### src/rtl/clock_time_core.sv
// -----------------------------------------------------------------------------
// clock_time_core
//   24-hour BCD time-of-day core. A 16-bit prescaler divides the system clock
//   down to a one-second tick, which advances seconds/minutes/hours with full
//   BCD carry resolution in a single edge. Two asynchronous pushbuttons set the
//   minutes and hours; each is synchronized and edge-detected so that a held
//   button produces exactly one update.
//
// Parameters
//   TICK_DIV  : clock cycles per one-second tick (2..65536)
//
// Ports
//   clock     : in  system clock, rising-edge active
//   reset     : in  asynchronous active-low reset
//   run_en    : in  prescaler advances while high; time holds while low
//   set_min   : in  asynchronous pushbutton, rising edge advances minutes
//   set_hour  : in  asynchronous pushbutton, rising edge advances hours
//   sec_bcd   : out seconds 00..59, BCD, tens digit in [7:4]
//   min_bcd   : out minutes 00..59, BCD
//   hour_bcd  : out hours 00..23, BCD
//   sec_tick  : out one-cycle pulse coincident with a new seconds value
//   day_wrap  : out one-cycle pulse coincident with the 23:59:59 -> 00:00:00 roll
// -----------------------------------------------------------------------------
module clock_time_core #(
  parameter int TICK_DIV = 65536
) (
  input  logic       clock,
  input  logic       reset,
  input  logic       run_en,
  input  logic       set_min,
  input  logic       set_hour,
  output logic [7:0] sec_bcd,
  output logic [7:0] min_bcd,
  output logic [7:0] hour_bcd,
  output logic       sec_tick,
  output logic       day_wrap
);

  localparam logic [15:0] PRESC_LAST = 16'(TICK_DIV - 1);

  logic [15:0] presc_q, presc_d;
  logic [7:0]  sec_q, sec_d;
  logic [7:0]  min_q, min_d;
  logic [7:0]  hour_q, hour_d;
  logic        sec_tick_q, sec_tick_d;
  logic        day_wrap_q, day_wrap_d;

  logic [1:0]  min_sync_q, hour_sync_q;
  logic        min_prev_q, hour_prev_q;

  logic        tick;
  logic        min_evt, hour_evt;

  // Two-digit BCD increment that wraps to 00 after 'last'.
  function automatic logic [7:0] bcd_inc(input logic [7:0] v, input logic [7:0] last);
    logic [7:0] r;
    if (v == last) begin
      r = 8'h00;
    end else if (v[3:0] == 4'd9) begin
      r = {v[7:4] + 4'd1, 4'h0};
    end else begin
      r = {v[7:4], v[3:0] + 4'd1};
    end
    return r;
  endfunction

  // The edge detector compares the second synchronizer flop with its own
  // registered copy, so an event fires on the edge after the button reaches
  // the second flop: sampled at edge N, applied at edge N+2.
  assign min_evt  = min_sync_q[1]  & ~min_prev_q;
  assign hour_evt = hour_sync_q[1] & ~hour_prev_q;
  assign tick     = run_en && (presc_q == PRESC_LAST);

  always_comb begin
    presc_d    = presc_q;
    sec_d      = sec_q;
    min_d      = min_q;
    hour_d     = hour_q;
    sec_tick_d = 1'b0;
    day_wrap_d = 1'b0;

    // Prescaler runs independently of set events, so it still wraps on a
    // dropped tick and the next tick stays on its regular cadence.
    if (run_en) begin
      presc_d = tick ? 16'd0 : presc_q + 16'd1;
    end

    if (min_evt || hour_evt) begin
      // Set events win over a coincident tick; no pulses are emitted.
      sec_d = 8'h00;
      if (min_evt)  min_d  = bcd_inc(min_q, 8'h59);
      if (hour_evt) hour_d = bcd_inc(hour_q, 8'h23);
    end else if (tick) begin
      sec_tick_d = 1'b1;
      day_wrap_d = (hour_q == 8'h23) && (min_q == 8'h59) && (sec_q == 8'h59);
      sec_d      = bcd_inc(sec_q, 8'h59);
      if (sec_q == 8'h59) begin
        min_d = bcd_inc(min_q, 8'h59);
        if (min_q == 8'h59) begin
          hour_d = bcd_inc(hour_q, 8'h23);
        end
      end
    end
  end

  always_ff @(posedge clock or negedge reset) begin
    if (!reset) begin
      presc_q     <= 16'd0;
      sec_q       <= 8'h00;
      min_q       <= 8'h00;
      hour_q      <= 8'h00;
      sec_tick_q  <= 1'b0;
      day_wrap_q  <= 1'b0;
      min_sync_q  <= 2'b00;
      hour_sync_q <= 2'b00;
      min_prev_q  <= 1'b0;
      hour_prev_q <= 1'b0;
    end else begin
      presc_q     <= presc_d;
      sec_q       <= sec_d;
      min_q       <= min_d;
      hour_q      <= hour_d;
      sec_tick_q  <= sec_tick_d;
      day_wrap_q  <= day_wrap_d;
      min_sync_q  <= {min_sync_q[0], set_min};
      hour_sync_q <= {hour_sync_q[0], set_hour};
      min_prev_q  <= min_sync_q[1];
      hour_prev_q <= hour_sync_q[1];
    end
  end

  assign sec_bcd  = sec_q;
  assign min_bcd  = min_q;
  assign hour_bcd = hour_q;
  assign sec_tick = sec_tick_q;
  assign day_wrap = day_wrap_q;

endmodule

### config.mk
export PLATFORM = asap7
export DESIGN_NAME = clock_time_core
export DESIGN_NICKNAME = d
export VERILOG_FILES = /design/src/rtl/clock_time_core.sv
export SDC_FILE = /design/constraint.sdc
export NUM_CORES = 1
export LEC_CHECK = 0
export BUFFER_PORTS_ARGS = -buffer_cell BUFx2_ASAP7_75t_R
export CELL_PAD_IN_SITES_DETAIL_PLACEMENT = 2
export CELL_PAD_IN_SITES_GLOBAL_PLACEMENT = 2
export CORE_ASPECT_RATIO = 1.4
export CORE_MARGIN = 2.5
export CORE_UTILIZATION = 36
export CORNER = BC
export CTS_CLUSTER_SIZE = 10
export DETAILED_ROUTE_END_ITERATION = 10
export GPL_ROUTABILITY_DRIVEN = 0
export PLACE_DENSITY_LB_ADDON = 0.05
export SYNTH_ARGS = -nofsm -noshare
export SYNTH_HDL_FRONTEND = slang
export SYNTH_SLANG_ARGS = --single-unit
### constraint.sdc
# times in ps, capacitances in fF
create_clock -name clock -period 240 [get_ports clock]
set_input_delay 60 -clock clock [delete_from_list [all_inputs] [get_ports clock]]
set_output_delay 60 -clock clock [all_outputs]
set_load 2 [all_outputs]
==> results of run 1 <==
## area by class of cell
type | count | area [sq um]
multi-input combinational | 146 | 15.8
inverter | 36 | 1.57
tie | 48 | 2.10
clock inverter | 1 | 0.0875
timing repair buffer | 59 | 4.84
fill | 640 | 49.1
sequential | 48 | 18.2
tap | 84 | 2.45
clock buffer | 7 | 0.758
## through the flow
| step | setup WS (ps) | utilization, % |
|---|---|---|
| 2_1_floorplan | 2.60 | - |
| 3_3_place_gp | 1.95 | 47.4 |
| 3_5_place_dp | 0.958 | 47.4 |
| 4_1_cts | 7.84 | 48.3 |
| 5_1_grt | 0.322 | 48.3 |
| 6_report | 7.91 | 48.3 |
## power by group through the flow
stage / clock [mW] / sequential (mW) / combinational (mW)
finish: 0.174 / 0.454 / 0.493
global placement: 0 / 0.463 / 0.494
global route: 0.187 / 0.460 / 0.519
floorplan: 0 / 0.478 / 0.314
detailed placement: 0 / 0.463 / 0.499
CTS: 0.180 / 0.455 / 0.500
## worst register-to-register path, stage by stage, from the launching register on
cell and delay [ps]:
DFFASRHQNx1_ASAP7_75t_R 46, OR4x1_ASAP7_75t_R 34, OR5x1_ASAP7_75t_R 37, BUFx6f_ASAP7_75t_R 17, OR5x1_ASAP7_75t_R 38, OR3x1_ASAP7_75t_R 23, XOR2x2_ASAP7_75t_R 24
## cell families (layout without fill, tap and decap cells)
family | Yosys count | after routing | synth area share (%)
other | 1 | 48 | 0.122
and+or+nand+nor | 87 | 87 | 23.0
AOI/OAI and AO/OA | 42 | 42 | 13.5
xor gates and xnor gates | 17 | 17 | 7.65
buffers and inverters | 38 | 103 | 4.88
DFF | 48 | 48 | 50.8
## worst min-delay path by stage
stage / start / endpoint / slack [ps]
floorplan: hour_sync_q[0] / hour_sync_q[1] / 31
global placement: hour_sync_q[0] / hour_sync_q[1] / 31
detailed placement: hour_sync_q[0] / hour_sync_q[1] / 31
CTS: set_hour / hour_sync_q[0] / 12
global route: set_min / min_sync_q[0] / 11
finish: set_hour / hour_sync_q[0] / 13
## flip-flops by register name (all words and copies together), names as in the netlist, 2 cells and up
name	cells
presc_q	16
min_bcd	8
hour_bcd	8
min_sync_q	2
sec_bcd	8
hour_sync_q	2
## per-layer routing
metal | up-vias | wire length (um) | GRT usage, % | share of wire, %
M7 | - | 0 | 0 | 0
M6 | 0 | 0 | 0 | 0
M5 | 0 | 25 | 1.34 | 3.3
M4 | 23 | 38 | 1.25 | 5.0
M3 | 72 | 426 | 9.60 | 56
M2 | 1367 | 273 | 7.92 | 36
M1 | 969 | - | - | -
## layout by cell type (no fill, tap or decap), drive strengths merged, types with 2 or more instances in the layout
| cell type | instances |
|---|---|
| AOI21 | 3 |
| INV | 37 |
| NAND2 | 10 |
| NOR2 | 9 |
| XNOR2 | 8 |
| BUF | 66 |
| OAI22 | 4 |
| AND4 | 8 |
| OR3 | 13 |
| TIEHI | 48 |
| OR4 | 7 |
| XOR2 | 9 |
| AND5 | 3 |
| DFFASRHQN | 48 |
| OR2 | 5 |
| AO21 | 12 |
| AND3 | 14 |
| AO221 | 2 |
| OAI21 | 3 |
| OR5 | 4 |
| OA21 | 11 |
| AND2 | 12 |
| AOI22 | 3 |
==> reports/results.md, run 1 <==
| Group | Parameter | This run |
| --- | --- | --- |
| outcome | Run status | finished, final reports clean |
| finish | Area added between synthesis and finish | 28.0% |
| die | Vert. Die Dim | 16.8 um |
| synth | Most frequent cell after synthesis | DFFASRHQNx1_ASAP7_75t_R |
| synth | Cell types occupying the most area after synthesis | DFFASRHQNx1_ASAP7_75t_R 51%, INVx1_ASAP7_75t_R 4.4%, XOR2x2_ASAP7_75t_R 4.0% |
| synth | Post-synthesis sequential area ratio | 50.8% |
| clock network | Total clock buffers created by CTS | 5 |
| setup path | Slack of the worst reg-to-reg path | 8 ps |
| setup path | Critical Path Start Type | register |
| sta | Fin. Hold Viols | 0 |
| die | Count of pins on the block boundary | 31 |
| grt | GRT Resource Usage Total | 4.19% |
| placement | DP Cell Count | 421 |
| synth | Number of distinct library cells after synthesis | 33 |
| setup path | Critical Path RT | 271 ps |
| setup path | Worst setup path category | reg2reg |
| synth | Synth warnings | 1 |
| sta | Actual transition at the worst max-transition pin | 70.7 ps |
| die | Placeable core region | 94.9 sq um |
| setup path | CP delay by family, top | simple AND/OR/NAND/NOR gates |
| die | Effective utilization at floorplan | 37.7% |
| synth | Count of mapped cells out of synthesis | 233 |
| power and ir drop | Peak supply drop | 5.19 mV |
| routing | DRC violation total after the first TritonRoute iteration | 45 |
| sta | Post-route fraction of the period consumed by the critical path | 96.7% |
| clock network | Sinks on the clock net | 48 |
| setup path | Worst Path Max Fanout | 8 |
| clock network | Skew-Pair Late Insertion Delay | 44 ps |
| synth | Prevailing post-synth register cell | DFFASRHQNx1_ASAP7_75t_R |
| power and ir drop | Overall power | 1.12 mW |
| worst hold path | Min-Delay Path Depth | 1 |
| setup path | R2R Path End | presc_q[15] |
| clock network | Post-cts sizing count | 0 |
| setup path | List of cells traversed by the critical path | OR4x1 -> OR5x1 -> BUFx6f -> OR5x1 -> OR3x1 -> XOR2x2 |
| setup path | Crit path from | presc_q[5] |
| setup path | Buf+Inv Stages, Crit Path | 1 |
| sta | Worst clock skew on the final layout | 3.13 ps |
| synth | Post-synth top area share | 50.8% |
| clock network | CTS Root Cell | BUFx4_ASAP7_75t_R |
| setup path | CP max-delay cell | DFFASRHQNx1_ASAP7_75t_R |
| synth | Netlist Area Pre-Place | 35.8 sq um |
| finish | Share of final-layout standard cells stronger than drive strength 1 | 33.6% |
| setup path | Critical path endpoint | presc_q[15] |
| synth | Post-synthesis async set-or-reset flop share | 100% |
| die | Die width | 13.4 um |
| setup path | Crit. path cell count | 6 |
| setup path | Reg2reg start | presc_q[5] |
| sta | Final Setup Violations | 0 |
| clock network | H-Tree Depth | 2 |
| clock network | Clock transition at the registers of the reported paths | 21 ps |
| routing | Routed length per instance | 1.78 um |
| grt | Wire length of the first global-routing pass | 1.23 mm |
| finish | Antenna cells | 0 |
| finish | Number of nets in the layout | 349 |
| placement | HPWL Detailed | 631 um |
| die | Count of standard-cell rows | 42 |
| sta | Unrepaired setup endpoints after global routing | false |
| routing | # DRC | 0 |
| setup path | CP Data Arrival Time | 263 ps |
| synth | Synthesized flop and latch total | 48 |
| finish | Final std cells w/o fill | 429 |
| grt | Via count of the first global-routing pass | 2451 |
| power and ir drop | Switching power share of the total | 36.8% |
| power and ir drop | Reg power frac | 40.5% |
| placement | Cell area reported after detailed placement | 45.0 sq um |
| synth | Mean post-synth cell area | 0.154 sq um |
| sta | FMAX | 4310 MHz |
| sta | Accumulated negative setup slack | 0 ps |
| setup path | Most frequent cell on the critical path | OR5x1_ASAP7_75t_R |
| grt | Pin count of the biggest net entering global routing | 30 |
| routing | Number of vias in the routed layout | 2431 |
| routing | Via/cell ratio | 5.67 |
| synth | Most frequent cells after synthesis | 48 x DFFASRHQNx1_ASAP7_75t_R, 36 x INVx1_ASAP7_75t_R, 14 x AND3x1_ASAP7_75t_R |
| job | Number of max-cap violations | 0 |
| power and ir drop | Part of the power in combinational logic | 44.0% |
| setup path | CP Capture Type | register |
| clock network | CTS tree | built |
| power and ir drop | Net Sw Power | 413 uW |
| power and ir drop | Fraction of power consumed by the clock network | 15.5% |
| clock network | Setup fix buffers added after clock tree synthesis | 0 |
| sta | Number of pins exceeding their max-slew limit in the final report | 0 |
| routing | Antenna Nets Post-Route | 0 |
| power and ir drop | Standby leakage power | 22.7 nW |
| setup path | R2r worst-path depth | 6 |
| power and ir drop | Internal power contribution | 709 uW |
| clock network | Quantity of hold-fixing buffers added after cts | 0 |
| sta | Headroom to the max-slew limit | 77.9% |
| clock network | Clk buf depth | 2 |
| power and ir drop | Power Dens Cells | 24500 nW/um^2 |
| grt | Total grt overflow | 0 |
| placement | Port Buf Inserts | 30 |
| setup path | Largest stage delay, worst path | 46 ps |
| worst hold path | Path category of the worst min-delay check | in2reg |
| finish | Total non-filler cell area in the finished layout | 45.8 sq um |
| die | Floorplan die area | 226 sq um |
| sta | Min Hold Slack | 13.1 ps |
| synth | Most area-hungry cell type in the Yosys netlist | DFFASRHQNx1_ASAP7_75t_R |
| routing | Final wirelength | 764 um |
| sta | Minimum period implied by the final worst setup slack | 232 ps |
| routing | First-pass DRT Iterations | 4 |
No activity file was read; power rests on OpenSTA's default activity.
==> inputs of run 2 (changes only) <==
- CELL_PAD_IN_SITES_DETAIL_PLACEMENT: 2 -> 0
- CELL_PAD_IN_SITES_GLOBAL_PLACEMENT: 2 -> 1
- CORE_ASPECT_RATIO: 1.4 -> 1.75
- CORE_UTILIZATION: 36 -> 48
- clock period: 240 -> 263 ps (I/O delays scaled with it)
==> reports/results.md, run 2 (same netlist as run 1, synthesis figures left out) <==
| Group | Parameter | This run | vs previous |
| --- | --- | --- | --- |
| routing | Number of vias in the routed layout | 2379 | -2.1% |
| setup path | Critical path endpoint | presc_q[15] |  |
| clock network | CTS tree | built |  |
| finish | Register containing the most flip-flops in the final layout | presc_q |  |
| setup path | Worst setup path category | reg2reg |  |
| grt | Global routing M3 resource utilization | 9.79% | +0.19 points |
| routing | Final wirelength | 658 um | -14% |
| routing | Antenna Nets Post-Route | 0 | unchanged |
| setup path | R2r worst-path depth | 5 | -1 |
| die | Floorplan die area | 189 sq um | -16% |
| sta | Headroom to the max-slew limit | 50.4% | -28 points |
| setup path | CP Data Arrival Time | 276 ps | +13 ps |
| setup path | List of cells traversed by the critical path | OR4x1 -> OR5x1 -> OR5x1 -> OR3x1 -> XOR2x2 |  |
| clock network | Sinks on the clock net | 48 | unchanged |
| sta | Number of pins exceeding their max-slew limit in the final report | 0 | unchanged |
| sta | FMAX | 4090 MHz | -5.1% |
| clock network | Clk buf depth | 2 | unchanged |
| clock network | Setup fix buffers added after clock tree synthesis | 0 | unchanged |
| finish | Share of the core filled with cells | 61.3% | +13 points |
| power and ir drop | Overall power | 1.01 mW | -10% |
| die | Vert. Die Dim | 16.4 um | -2.2% |
| sta | Fin. Hold Viols | 0 | unchanged |
| routing | Routed length per instance | 1.63 um | -8.5% |
| grt | Via count of the first global-routing pass | 2231 | -9.0% |
| die | Effective utilization at floorplan | 49.9% | +12 points |
| clock network | Total clock buffers created by CTS | 5 | unchanged |
| power and ir drop | Standby leakage power | 20.8 nW | -8.6% |
| finish | Leading cell types in the layout, fill and taps excluded | 48 x DFFASRHQNx1_ASAP7_75t_R, 48 x TIEHIx1_ASAP7_75t_R, 36 x INVx1_ASAP7_75t_R |  |
| routing | # DRC | 0 | unchanged |
| die | Count of pins on the block boundary | 31 | unchanged |
| finish | Filler Cell Count | 402 | -37% |
| sta | Final Setup Violations | 0 | unchanged |
| grt | Pin count of the biggest net entering global routing | 49 | +63% |
| routing | DRC violation total after the first TritonRoute iteration | 34 | -24% |
| placement | DP Cell Count | 396 | -5.9% |
| power and ir drop | Power Dens Cells | 23000 nW/um^2 | -6.2% |
| setup path | Reg2reg start | presc_q[5] |  |
| sta | Post-route fraction of the period consumed by the critical path | 93.0% | -3.7 points |
| grt | M4 Use GR | 1.34% | +0.088 points |
| finish | Share of final-layout standard cells stronger than drive strength 1 | 28.9% | -4.7 points |
| sta | Actual transition at the worst max-transition pin | 159 ps | +88.1 ps |
| setup path | Largest stage delay, worst path | 52 ps | +5 ps |
| grt | Wire length of the first global-routing pass | 1.09 mm | -11% |
| die | Count of standard-cell rows | 41 | -2.4% |
| power and ir drop | Peak supply drop | 6.26 mV | +21% |
| clock network | Skew-Pair Late Insertion Delay | 44 ps | about the same |
| placement | Cell area reported after detailed placement | 42.8 sq um | -4.9% |
| setup path | Crit path from | presc_q[5] |  |
| setup path | Crit. path cell count | 5 | -1 |
| setup path | CP Capture Type | register |  |
| placement | Port Buf Inserts | 30 | unchanged |
| die | Placeable core region | 71.7 sq um | -24% |
| sta | Unrepaired setup endpoints after global routing | false |  |
| job | Number of max-cap violations | 0 | unchanged |
| setup path | Critical Path RT | 294 ps | +23 ps |
| routing | First-pass DRT Iterations | 3 | -1 |
| setup path | Most frequent cell on the critical path | OR5x1_ASAP7_75t_R |  |
| worst hold path | Path category of the worst min-delay check | in2reg |  |
| finish | Final std cells w/o fill | 404 | -5.8% |
| sta | Worst clock skew on the final layout | 2.93 ps | -0.205 ps |
| placement | HPWL Detailed | 514 um | -19% |
| setup path | Worst Path Max Fanout | 5 | -3 |
| sta | Accumulated negative setup slack | 0 ps | unchanged |
| die | Die width | 11.5 um | -14% |
| clock network | H-Tree Depth | 2 | unchanged |
| clock network | Clock transition at the registers of the reported paths | 19 ps | about the same |
| clock network | Quantity of hold-fixing buffers added after cts | 0 | unchanged |
| finish | Max FFs per register | 16 | unchanged |
| setup path | Buf+Inv Stages, Crit Path | 0 | -1 |
| clock network | Post-cts sizing count | 0 | unchanged |
| setup path | CP max-delay cell | DFFASRHQNx1_ASAP7_75t_R |  |
| grt | GRT Resource Usage Total | 4.39% | +0.20 points |
| finish | Area added between synthesis and finish | 22.7% |  |
| setup path | Critical Path Start Type | register |  |
| setup path | CP delay by family, top | simple AND/OR/NAND/NOR gates |  |
| grt | Top Usage Layer GRT | M3 |  |
| finish | Total non-filler cell area in the finished layout | 44.0 sq um | -4.1% |
| sta | Minimum period implied by the final worst setup slack | 245 ps | +12.6 ps |
| routing | Via/cell ratio | 5.89 | +3.9% |
| setup path | Slack of the worst reg-to-reg path | 18 ps | +10 ps |
| outcome | Run status | finished, final reports clean |  |
| finish | Number of nets in the layout | 326 | -6.6% |
| setup path | R2R Path End | presc_q[15] |  |
| finish | Antenna cells | 0 | unchanged |
| grt | Total grt overflow | 0 | unchanged |
| grt | M2 GRT Util | 8.34% | +0.43 points |
| clock network | CTS Root Cell | BUFx4_ASAP7_75t_R |  |
[run 2: cell types whose count changed in the layout (fill, tap and decap cells not counted), sizes merged]
cell / before / now
INV: 37 / 36
BUF: 66 / 44
[run 2: worst min path at each step]
stage                         startpoint  cells after the start        endpoint
after floorplan           hour_sync_q[0]                      1  hour_sync_q[1]
after global placement     min_sync_q[0]                      1   min_sync_q[1]
after detailed placement  hour_sync_q[0]                      1  hour_sync_q[1]
after CTS                        set_min                      1   min_sync_q[0]
after global routing            set_hour                      1  hour_sync_q[0]
final                            set_min                      1   min_sync_q[0]
[run 2: through the flow]
stage,hold slack (ps),setup WS (ps)
floorplan,30.8,25.6
global placement,30.9,15.0
detailed placement,31.3,12.9
CTS,18.4,19.5
global route,16.7,14.0
finish,19.3,18.3
[run 2: cell type report]
type	count	area [sq um]	share of cell area (%)
Timing Repair Buffer	36	2.71	6.17
Sequential cell	48	18.2	41.4
Multi-Input combinational cell	146	15.8	36.0
Clock buffer	8	1.15	2.62
Inverter	36	1.57	3.58
Tap cell	82	2.39	5.44
Tie cell	48	2.10	4.78
[run 2: routing by layer]
metal / vias to the layer above / wire length (um)
M7: - / 0
M6: 0 / 0
M5: 0 / 30
M4: 26 / 35
M3: 84 / 361
M2: 1346 / 230
M1: 923 / -
[run 2: power breakdown]
| part | internal [mW] | leakage (nW) | switching (mW) |
|---|---|---|---|
| Combinational | 0.191 | 14.3 | 0.179 |
| Sequential | 0.344 | 5.50 | 0.0941 |
| Clock | 0.114 | 0.989 | 0.0881 |
